===== config.mk =====
export PLATFORM = ihp-sg13g2
export DESIGN_NAME = ds_dac_mc
export DESIGN_NICKNAME = d
export VERILOG_FILES = /design/src/rtl/ds_dac_pkg.sv /design/src/rtl/ds_mod_core.sv /design/src/rtl/ds_dac_mc.sv
export SDC_FILE = /design/constraint.sdc
export NUM_CORES = 1
export LEC_CHECK = 0
export ABC_CLOCK_PERIOD_IN_PS = 6800
export CORE_UTILIZATION = 55
export CTS_BUF_LIST = sg13g2_buf_2 sg13g2_buf_4 sg13g2_buf_8
export CTS_CLUSTER_SIZE = 6
export DETAILED_ROUTE_END_ITERATION = 6
export DONT_BUFFER_PORTS = 1
export PLACE_DENSITY = 0.71
export SLEW_MARGIN = 20
export SYNTH_ARGS = -nofsm -noshare
export SYNTH_HDL_FRONTEND = slang
export SYNTH_SLANG_ARGS = --single-unit
export TNS_END_PERCENT = 1

===== constraint.sdc =====
create_clock -name clk -period 6.8 [get_ports clk]
set_input_delay 1.7 -clock clk [delete_from_list [all_inputs] [get_ports clk]]
set_output_delay 1.7 -clock clk [all_outputs]
set_load 0.05 [all_outputs]

===== src/rtl/ds_dac_pkg.sv =====
// ---------------------------------------------------------------------------
// ds_dac_pkg -- shared constants and helpers for the multi-channel
// delta-sigma DAC (ds_dac_mc / ds_mod_core).
//
// Contents:
//   ACC_EXT  : extra accumulator bits on top of the sample width
//   SAT_W    : width of the exact intermediate arithmetic
//   INIT     : accumulator value after reset or a mode change
//   mode_e   : modulator order
//   fs_of()  : full-scale value 2^width - 1
//   sat_add(): signed add clipped to a signed acc_w-bit range
// ---------------------------------------------------------------------------
package ds_dac_pkg;

  localparam int ACC_EXT = 4;

  // Intermediate sums are formed exactly at this width and only then clipped,
  // so no partial result can wrap before saturation is applied.
  localparam int SAT_W = 64;

  localparam logic signed [SAT_W-1:0] INIT = -64'sd1;

  typedef enum logic {
    MODE_FIRST  = 1'b0,
    MODE_SECOND = 1'b1
  } mode_e;

  function automatic logic [SAT_W-1:0] fs_of(input int width);
    return (64'd1 << width) - 64'd1;
  endfunction

  function automatic logic signed [SAT_W-1:0] sat_add(
    input logic signed [SAT_W-1:0] a,
    input logic signed [SAT_W-1:0] b,
    input int                      acc_w
  );
    logic signed [SAT_W-1:0] sum;
    logic signed [SAT_W-1:0] max_v;
    logic signed [SAT_W-1:0] min_v;
    sum   = a + b;
    max_v = $signed((64'd1 << (acc_w - 1)) - 64'd1);
    min_v = ~max_v;  // two's complement: -max - 1
    if (sum > max_v) begin
      return max_v;
    end else if (sum < min_v) begin
      return min_v;
    end
    return sum;
  endfunction

endpackage


===== src/rtl/ds_mod_core.sv =====
// ---------------------------------------------------------------------------
// ds_mod_core -- one delta-sigma modulator channel (first or second order).
//
// Ports:
//   clk     : clock
//   rst_n   : synchronous active-low reset
//   tick    : update strobe; accumulators and bit_out change only here
//   reinit  : force both accumulators to INIT (mode change), wins over tick
//   order2  : 0 = first-order, 1 = second-order
//   din     : unsigned sample (active register of this channel)
//   bit_out : registered 1-bit density output
// ---------------------------------------------------------------------------
module ds_mod_core
  import ds_dac_pkg::*;
#(
  parameter int WIDTH = 16
) (
  input  logic             clk,
  input  logic             rst_n,
  input  logic             tick,
  input  logic             reinit,
  input  logic             order2,
  input  logic [WIDTH-1:0] din,
  output logic             bit_out
);

  localparam int AW = WIDTH + ACC_EXT;

  logic signed [AW-1:0]    a1_q, a1_d;
  logic signed [AW-1:0]    a2_q, a2_d;
  logic                    bit_q, bit_d;

  logic signed [SAT_W-1:0] fb_w;
  logic signed [SAT_W-1:0] delta_w;
  logic signed [SAT_W-1:0] a1_new_w;
  logic signed [SAT_W-1:0] a2_new_w;

  always_comb begin
    // NOTE: every always_comb output gets a default before any branch, so
    // no path can leave a signal unassigned and infer a latch.
    a1_d  = a1_q;
    a2_d  = a2_q;
    bit_d = bit_q;

    // Feedback is the full-scale value whenever the output currently reads 1.
    fb_w     = bit_q ? $signed(fs_of(WIDTH)) : '0;
    delta_w  = $signed({{(SAT_W-WIDTH){1'b0}}, din}) - fb_w;
    a1_new_w = sat_add(SAT_W'(a1_q), delta_w, AW);
    // The second integrator consumes the freshly updated first stage.
    a2_new_w = sat_add(SAT_W'(a2_q), a1_new_w - fb_w, AW);

    if (reinit) begin
      a1_d = AW'(INIT);
      a2_d = AW'(INIT);
    end else if (tick) begin
      a1_d = AW'(a1_new_w);
      if (order2) begin
        a2_d  = AW'(a2_new_w);
        bit_d = ~a2_new_w[SAT_W-1];
      end else begin
        bit_d = ~a1_new_w[SAT_W-1];
      end
    end
  end

  always_ff @(posedge clk) begin
    // NOTE: state registers use non-blocking assignments so every flop
    // samples the pre-edge values regardless of statement order.
    if (!rst_n) begin
      a1_q  <= AW'(INIT);
      a2_q  <= AW'(INIT);
      bit_q <= 1'b0;
    end else begin
      a1_q  <= a1_d;
      a2_q  <= a2_d;
      bit_q <= bit_d;
    end
  end

  assign bit_out = bit_q;

endmodule


===== src/rtl/ds_dac_mc.sv =====
// ---------------------------------------------------------------------------
// ds_dac_mc -- multi-channel delta-sigma DAC with double-buffered samples.
//
// Samples are written into per-channel staging registers through a
// valid/ready port and copied to the active registers all at once on commit,
// so every channel switches to its new value on the same modulator update.
//
// Parameters:
//   WIDTH    : sample width (unsigned)
//   CHANNELS : number of modulator channels (1..16)
//   DIV      : modulator update period in clk cycles (1..256)
//
// Ports:
//   clk, rst_n : clock, synchronous active-low reset
//   s_valid    : sample write request
//   s_ready    : sample write accept (1 outside reset)
//   s_chan     : target channel; values >= CHANNELS are dropped
//   s_data     : sample value
//   commit     : copy staging -> active, latch order2 as the new mode
//   order2     : 0 = first-order, 1 = second-order (used on commit only)
//   bit_out    : one registered density bit per channel
// ---------------------------------------------------------------------------
module ds_dac_mc
  import ds_dac_pkg::*;
#(
  parameter  int WIDTH    = 16,
  parameter  int CHANNELS = 2,
  parameter  int DIV      = 1,
  localparam int CW       = (CHANNELS > 1) ? $clog2(CHANNELS) : 1
) (
  input  logic                clk,
  input  logic                rst_n,
  input  logic                s_valid,
  output logic                s_ready,
  input  logic [CW-1:0]       s_chan,
  input  logic [WIDTH-1:0]    s_data,
  input  logic                commit,
  input  logic                order2,
  output logic [CHANNELS-1:0] bit_out
);

  localparam int DW = (DIV > 1) ? $clog2(DIV) : 1;

  logic             ready_q;
  logic [WIDTH-1:0] stg_q [CHANNELS];
  logic [WIDTH-1:0] stg_d [CHANNELS];
  logic [WIDTH-1:0] act_q [CHANNELS];
  logic [WIDTH-1:0] act_d [CHANNELS];
  mode_e            mode_q, mode_d;
  logic [DW-1:0]    div_q, div_d;

  logic             chan_ok;
  logic             wr_en;
  logic             tick;
  logic             reinit;

  assign s_ready = ready_q;
  assign chan_ok = (32'(s_chan) < CHANNELS);
  assign wr_en   = s_valid & ready_q & chan_ok;
  assign tick    = (div_q == DW'(DIV - 1));
  // Only an actual change of order restarts the integrators; re-committing
  // the same order leaves the running modulators undisturbed.
  assign reinit  = commit & (mode_e'(order2) != mode_q);

  always_comb begin
    div_d  = tick ? '0 : div_q + 1'b1;
    mode_d = commit ? mode_e'(order2) : mode_q;
    for (int i = 0; i < CHANNELS; i++) begin
      stg_d[i] = stg_q[i];
      if (wr_en && (s_chan == CW'(i))) begin
        stg_d[i] = s_data;
      end
      // Taking the post-write staging value lets a same-cycle write reach
      // the active register together with the commit.
      act_d[i] = commit ? stg_d[i] : act_q[i];
    end
  end

  always_ff @(posedge clk) begin
    if (!rst_n) begin
      ready_q <= 1'b0;
      mode_q  <= MODE_FIRST;
      div_q   <= '0;
      // NOTE: the sample arrays are small flop banks, not RAM, and must
      // restart at zero so no stale sample survives a reset.
      for (int i = 0; i < CHANNELS; i++) begin
        stg_q[i] <= '0;
        act_q[i] <= '0;
      end
    end else begin
      ready_q <= 1'b1;
      mode_q  <= mode_d;
      div_q   <= div_d;
      for (int i = 0; i < CHANNELS; i++) begin
        stg_q[i] <= stg_d[i];
        act_q[i] <= act_d[i];
      end
    end
  end

  for (genvar g = 0; g < CHANNELS; g++) begin : g_chan
    ds_mod_core #(
      .WIDTH(WIDTH)
    ) u_core (
      .clk    (clk),
      .rst_n  (rst_n),
      .tick   (tick),
      .reinit (reinit),
      .order2 (mode_q == MODE_SECOND),
      .din    (act_q[g]),
      .bit_out(bit_out[g])
    );
  end

endmodule


Word-level counts from Yosys, hierarchy flattened
Memory sizes are Yosys's and may differ from the RTL's.
Cells that the tools add are included.
- shift operators: 0
- eq/ne operators: 1
- divide/modulo/power cells: 0
- muxes and demuxes: 34
- add/subtract/negate cells: 9
- reduce and logical (&&, ||, !) cells: 6
- bitwise logic cells: 14
- $lt $le $gt $ge: 8
- $mul: 0
- operator list (operator ; count):
    $mux W64 ; 12
    $add A20 B64 Y64 ; 4
    $gt A64 B20 Y1 const B ; 4
    $lt A64 B20 Y1 const B ; 4
    $mux W16 ; 10
    $sub A17 B64 Y64 ; 2
    $sub A64 B64 Y64 ; 2
    $mux W1 ; 12
    $not A1 Y1 ; 8
    $reduce_and A2 Y1 ; 3
    $or A1 B1 Y1 ; 4
    $and A1 B1 Y1 ; 2
    $logic_and A1 B1 Y1 ; 2
    $reduce_or A2 Y1 ; 1
    $add A1 B1 Y1 const B ; 1
    $ne A1 B1 Y1 ; 1
- memory bits (writable): 64
- register bits after elaboration: 85
- latch bits: 0
- memories: 2
- logic and storage cells: 83
- bits in read-only memories: 0
- bits of input ports: 22
- output and inout port bits: 3
- memories (memory ; words ; bits a word ; rd ports ; clocked after Yosys merged registers in ; write ports ; RTL line ; RTL):
    act_q ; 2 ; 16 ; 2 ; 0 ; 2 ; ds_dac_mc.sv:47 ; logic [WIDTH-1:0] act_q [CHANNELS];
    stg_q ; 2 ; 16 ; 2 ; 0 ; 2 ; ds_dac_mc.sv:45 ; logic [WIDTH-1:0] stg_q [CHANNELS];

Depth between registers and ports, before layout
- depth after elaboration: 15
- gate-level depth with buffers: 36
- depth with buffers taken out: 21

Modules after synthesis
A second synthesis with hierarchy kept.
- cells, all modules: 2453
- area total of the unflattened synthesis: 30260.0 µm²
- modules (own cells, without submodules) (module ; seq. area each (µm²) ; times used ; area an instance (µm²) ; cells each):
    ds_mod_core ; 2008.5 ; 2 ; 12557.8 ; 1095
    ds_dac_mc ; 3282.2 ; 1 ; 5144.4 ; 263

Worst setup path before layout
No wires, ideal clock.
- kind: flip-flop to flip-flop
- from: register g_chan[1].u_core.bit_q
- to: register g_chan[1].u_core.a2_q[18]
- period minus slack after synthesis: 3651 ps
- slack: 3149 ps
- buffers on the path: 9
- data arrival time: 3534 ps
- cell stages (with the launch flop): 31
- required time: 6683 ps
- setup time: 117 ps
- path through: dfrbpq_1 -> buf_8 -> buf_16 -> or3_1 -> nand3_1 -> nand4_1 -> a21o_1 -> a221oi_1 -> nand3_1 -> buf_4 -> a21o_1 -> buf_4 -> buf_8 -> o21ai_1 -> buf_4 -> xor2_1 -> a21oi_2 -> a221oi_1 -> buf_4 -> a22oi_1 -> or4_1 -> nand4_1 -> nand3_1 -> a221oi_1 -> buf_2 -> o21ai_1 -> buf_4 -> and3_2 -> or3_1 -> or4_1 -> and3_1
- cells in the longest elaborated chain, start to end: 13
- elaborated cells on any way between the ends: 17
- classes of those cells: add/sub: 4; order compare: 4; mux: 9
- RTL lines (element ; RTL line ; RTL):
    start: declaration ; ds_mod_core.sv:31 ; logic bit_q, bit_d;
    start signal: assignment ; ds_mod_core.sv:76 ; bit_q <= bit_d;
    $mux W16 (*) ; ds_mod_core.sv:46 ; fb_w = bit_q ? $signed(fs_of(WIDTH)) : '0;
    $sub A17 B64 Y64 ; ds_mod_core.sv:47 ; delta_w = $signed({{(SAT_W-WIDTH){1'b0}}, din}) - fb_w;
    $add A20 B64 Y64 ; ds_dac_pkg.sv:40 ; sum = a + b;
    $lt A64 B20 Y1 ; ds_dac_pkg.sv:45 ; end else if (sum < min_v) begin
    $mux W1 ; ds_dac_pkg.sv:45 ;
    $mux W1 ; ds_dac_pkg.sv:43 ; if (sum > max_v) begin
    $mux W64 ; ds_dac_pkg.sv:48 ; return sum;
    $sub A64 B64 Y64 (*) ; ds_mod_core.sv:50 ; a2_new_w = sat_add(SAT_W'(a2_q), a1_new_w - fb_w, AW);
    $add A20 B64 Y64 (*) ; ds_dac_pkg.sv:40 ;
    $lt A64 B20 Y1 ; ds_dac_pkg.sv:45 ;
    $mux W1 ; ds_dac_pkg.sv:45 ;
    $mux W1 ; ds_dac_pkg.sv:43 ;
    $mux W64 (*) ; ds_dac_pkg.sv:48 ;
    end signal: assignment ; ds_mod_core.sv:71 ; a2_q <= AW'(INIT);
    end: declaration ; ds_mod_core.sv:30 ; logic signed [AW-1:0] a2_q, a2_d;
Mark *: on every way between the ends. The rest lies on a longest branch, timed or not.
A chain may end at the register's enable or synchronous reset.

Worst setup path after layout
- from: register g_chan[0].u_core.bit_q
- to: register g_chan[0].u_core.a2_q[8]
- cells in the longest elaborated chain, start to end: 13
- elaborated cells on any way between the ends: 17
- classes of those cells: add/sub: 4; order compare: 4; mux: 9
- RTL lines (element ; RTL line):
    start: declaration ; ds_mod_core.sv:31
    start signal: assignment ; ds_mod_core.sv:76
    $mux W16 (*) ; ds_mod_core.sv:46
    $sub A17 B64 Y64 ; ds_mod_core.sv:47
    $add A20 B64 Y64 ; ds_dac_pkg.sv:40
    $lt A64 B20 Y1 ; ds_dac_pkg.sv:45
    $mux W1 ; ds_dac_pkg.sv:45
    $mux W1 ; ds_dac_pkg.sv:43
    $mux W64 ; ds_dac_pkg.sv:48
    $sub A64 B64 Y64 (*) ; ds_mod_core.sv:50
    $add A20 B64 Y64 (*) ; ds_dac_pkg.sv:40
    $lt A64 B20 Y1 ; ds_dac_pkg.sv:45
    $mux W1 ; ds_dac_pkg.sv:45
    $mux W1 ; ds_dac_pkg.sv:43
    $mux W64 (*) ; ds_dac_pkg.sv:48
    end signal: assignment ; ds_mod_core.sv:71
    end: declaration ; ds_mod_core.sv:30
Marks and branches as above.

==> run metrics <==
status finished with violations; failing checks max-fanout violations; RD Place Congestion 0.473; crit share post-route a little under nine tenths; CTS Sinks around 150; WL/cell about 26 µm; clock-pin slew on the worst setup and hold paths 0.03 ns; Starting Density ~56%; largest net degree at the start of global routing between 70 and 80; H-tree depth 5; RSZ-0062 raised after global routing no; CTS Hold Bufs 0; TritonCTS buffer count 49; CP top delay family compound AO/OA/AOI/OAI gates; syn avg cell area approximately 12 µm²; Critical Path AT about 6 ns; Setup CP Type flop to flop; critical path buffer and inverter count 7; share of layout cells above drive strength 1 around 3.2%; # Taps 0; Nets 2567; Mapped Area 0.0317 mm²; Final Max Tran Viols 0; max-cap violations 0; Yosys cell types 41; post-synthesis register bit count 149; # setup viols final 0; Die Area between 0.07 and 0.08 mm²; slowest CP cell a21oi_1; # DRC 0; P&R area growth vs syn -0.772%; number of port buffers 0; drt total wl 65700 µm; synth warn 1; Final Hold Viols 0; Core Util, Final a little under three fifths; relative slew slack 74.0%; Peak Freq around 170 MHz; Die Width about 280 µm; post-layout minimum cycle time approximately 5.8 ns; post-CTS resize count 0; Clk Tree Root Cell buf_8; ANT nets after route 0; Filler Cell Count roughly 3300; clock tree buffer depth 3; vias in the first global route approximately 16000; grt ovf 0; clock skew between 0.02 and 0.025 ns; Fin Setup TNS 0 ns; Starting DRT DRC Count 1241; setup slack after placement 1.04 ns; I/O Pins 25; sequential share of the synthesized area 23.0%; Rows 63; Vias around 17000; max-fanout violation count 1; routed vias/inst ~7; Placeable Area ~0.057 mm²; Gate Count Post-Synth 2570; Setup crit end kind flop; later-pin clock latency in the skew report between 0.3 and 0.4 ns; Tightest Pin Transition about 0.65 ns; startpoint types flop; first-pass GRT wire length 104000 µm; Die Height between 200 and 300 µm; required time worst endpoint 6.98 ns; crit-path max cell delay ~0.37 ns; critical path fanouts, max 8; # diodes 0; number of detailed-route iterations in the first pass 5; crit-path most repeated cell buf_1; Setup WS post-layout between 0.9 and 1 ns; DPL Wire Length around 52000 µm; initial antenna violation count 0; GRT Util Overall 11.2%; CTS tree built; Post CTS Setup Buffer Count 0; HP Class flop to flop
## cell type report
| class | instances | area [µm²] | share of cell area [%] |
|---|---|---|---|
| clock inverters | 11 | 59.9 | 0.190 |
| tie cells | 150 | 1090 | 3.46 |
| flip-flops and latches | 149 | 7300 | 23.2 |
| inverters | 98 | 539 | 1.71 |
| clock buffers | 49 | 1160 | 3.67 |
| multi-input cells | 1963 | 20400 | 64.7 |
| repair buffers | 134 | 973 | 3.09 |
## cell families after synthesis
kind of cell    count (synthesis)  synth area share, %
compound gates                630                 20.9
other cells                     2               0.0457
xor+xnor                      176                 8.05
mux                            97                 5.61
flops                         149                 23.0
simple gates                 1060                 29.6
buf+inv                       456                 12.8
## stage by stage
step | area, µm² | hold slack, ns | cells
global route | 31500 | 0.350 | 2554
finish | 31500 | 0.331 | 2554
CTS | 31500 | 0.328 | 2554
floorplan | 32800 | 0.293 | 2718
detailed placement | 30300 | 0.321 | 2494
global placement | 30300 | 0.315 | 2494
## metal layers
| metal | share of wire [%] | wire length, µm | up-vias | global-route usage (%) |
|---|---|---|---|---|
| Metal1 | - | - | 8668 | - |
| Metal2 | 52 | 34300 | 8031 | 29.8 |
| Metal3 | 41 | 27000 | 757 | 16.1 |
| Metal4 | 6.7 | 4430 | 7 | 0.328 |
| Metal5 | 0.090 | 59 | - | 0 |
## state kept, by name (all words and copies together), names as in the netlist
register and count:
g_chan.u_core.bit_out 2, mode_q 1, div_q 1, stg_q 32, g_chan.u_core.a1_q 40, g_chan.u_core.a2_q 40, s_ready 1, act_q 32
## final timing paths
| check | from | to | slack (ns) | cells after the start |
|---|---|---|---|---|
| worst max-delay path | g_chan[0].u_core.bit_out | g_chan[0].u_core.a2_q[8] | 0.97 | 28 |
| worst max register to register | g_chan[0].u_core.bit_out | g_chan[0].u_core.a2_q[8] | 0.97 | 28 |
| worst min register to register | g_chan[1].u_core.a2_q[11] | g_chan[1].u_core.a2_q[11] | 0.33 | 2 |
| worst min-delay path | g_chan[1].u_core.a2_q[11] | g_chan[1].u_core.a2_q[11] | 0.33 | 2 |
## cell usage after synthesis
| library cell | instances | area, µm² |
|---|---|---|
| nand2_1 | 248 | 1800 |
| buf_1 | 229 | 1660 |
| o21ai_1 | 229 | 2080 |
| nor2_1 | 200 | 1450 |
| a21oi_1 | 155 | 1410 |
| dfrbpq_1 | 149 | 7300 |
| and2_1 | 132 | 1200 |
| xnor2_1 | 129 | 1870 |
| nand3_1 | 108 | 980 |
| mux2_1 | 96 | 1740 |
| inv_1 | 95 | 517 |
| a221oi_1 | 82 | 1190 |
| a22oi_1 | 77 | 835 |
| a21o_1 | 75 | 953 |
| nor3_1 | 65 | 590 |
| buf_2 | 59 | 535 |
| nand2b_1 | 52 | 472 |
| xor2_1 | 47 | 682 |
| or2_1 | 42 | 381 |
| buf_4 | 40 | 581 |
| nor2b_1 | 40 | 363 |
| nand4_1 | 38 | 414 |
| buf_8 | 29 | 684 |
| nor4_1 | 27 | 294 |
| or3_1 | 27 | 343 |
| and3_1 | 25 | 318 |
| nand3b_1 | 15 | 191 |
| and4_1 | 13 | 189 |
| a21oi_2 | 10 | 145 |
| or4_1 | 9 | 131 |
| nor2_2 | 5 | 54.4 |
| nor4_2 | 5 | 109 |
| nor3_2 | 4 | 65.3 |
| inv_2 | 3 | 21.8 |
| nand2_2 | 3 | 32.7 |
| a21o_2 | 2 | 29.0 |
| and3_2 | 2 | 25.4 |
| buf_16 | 1 | 45.4 |
| mux4_1 | 1 | 38.1 |
| tiehi | 1 | 7.26 |
| tielo | 1 | 7.26 |
## cells in the final DEF, fill, tap and decap left out, types with 10 or more instances in the layout
master and count:
a221oi_1 82, a21oi_1 155, a21o_1 75, xor2_1 47, buf_1 134, nand4_1 38, nor3_1 65, tiehi 149
nand3_1 108, and3_1 25, dfrbpq_1 149, or3_1 27, nor4_1 27, or2_1 42, inv_1 106, buf_8 49
mux2_1 96, nand2_1 248, nor2_1 200, o21ai_1 229, xnor2_1 129, and4_1 13, a21oi_2 10, nand2b_1 52
and2_1 132, nand3b_1 15, a22oi_1 77, nor2b_1 40
## worst min-delay path, stage by stage (launching register included)
cell	delay (ns)
dfrbpq_1	0.20
inv_1	0.04
a22oi_1	0.06
Power is left out: the tool's default activity adds up to more than one toggle a clock period on the data nets, which glitch-free logic cannot reach.
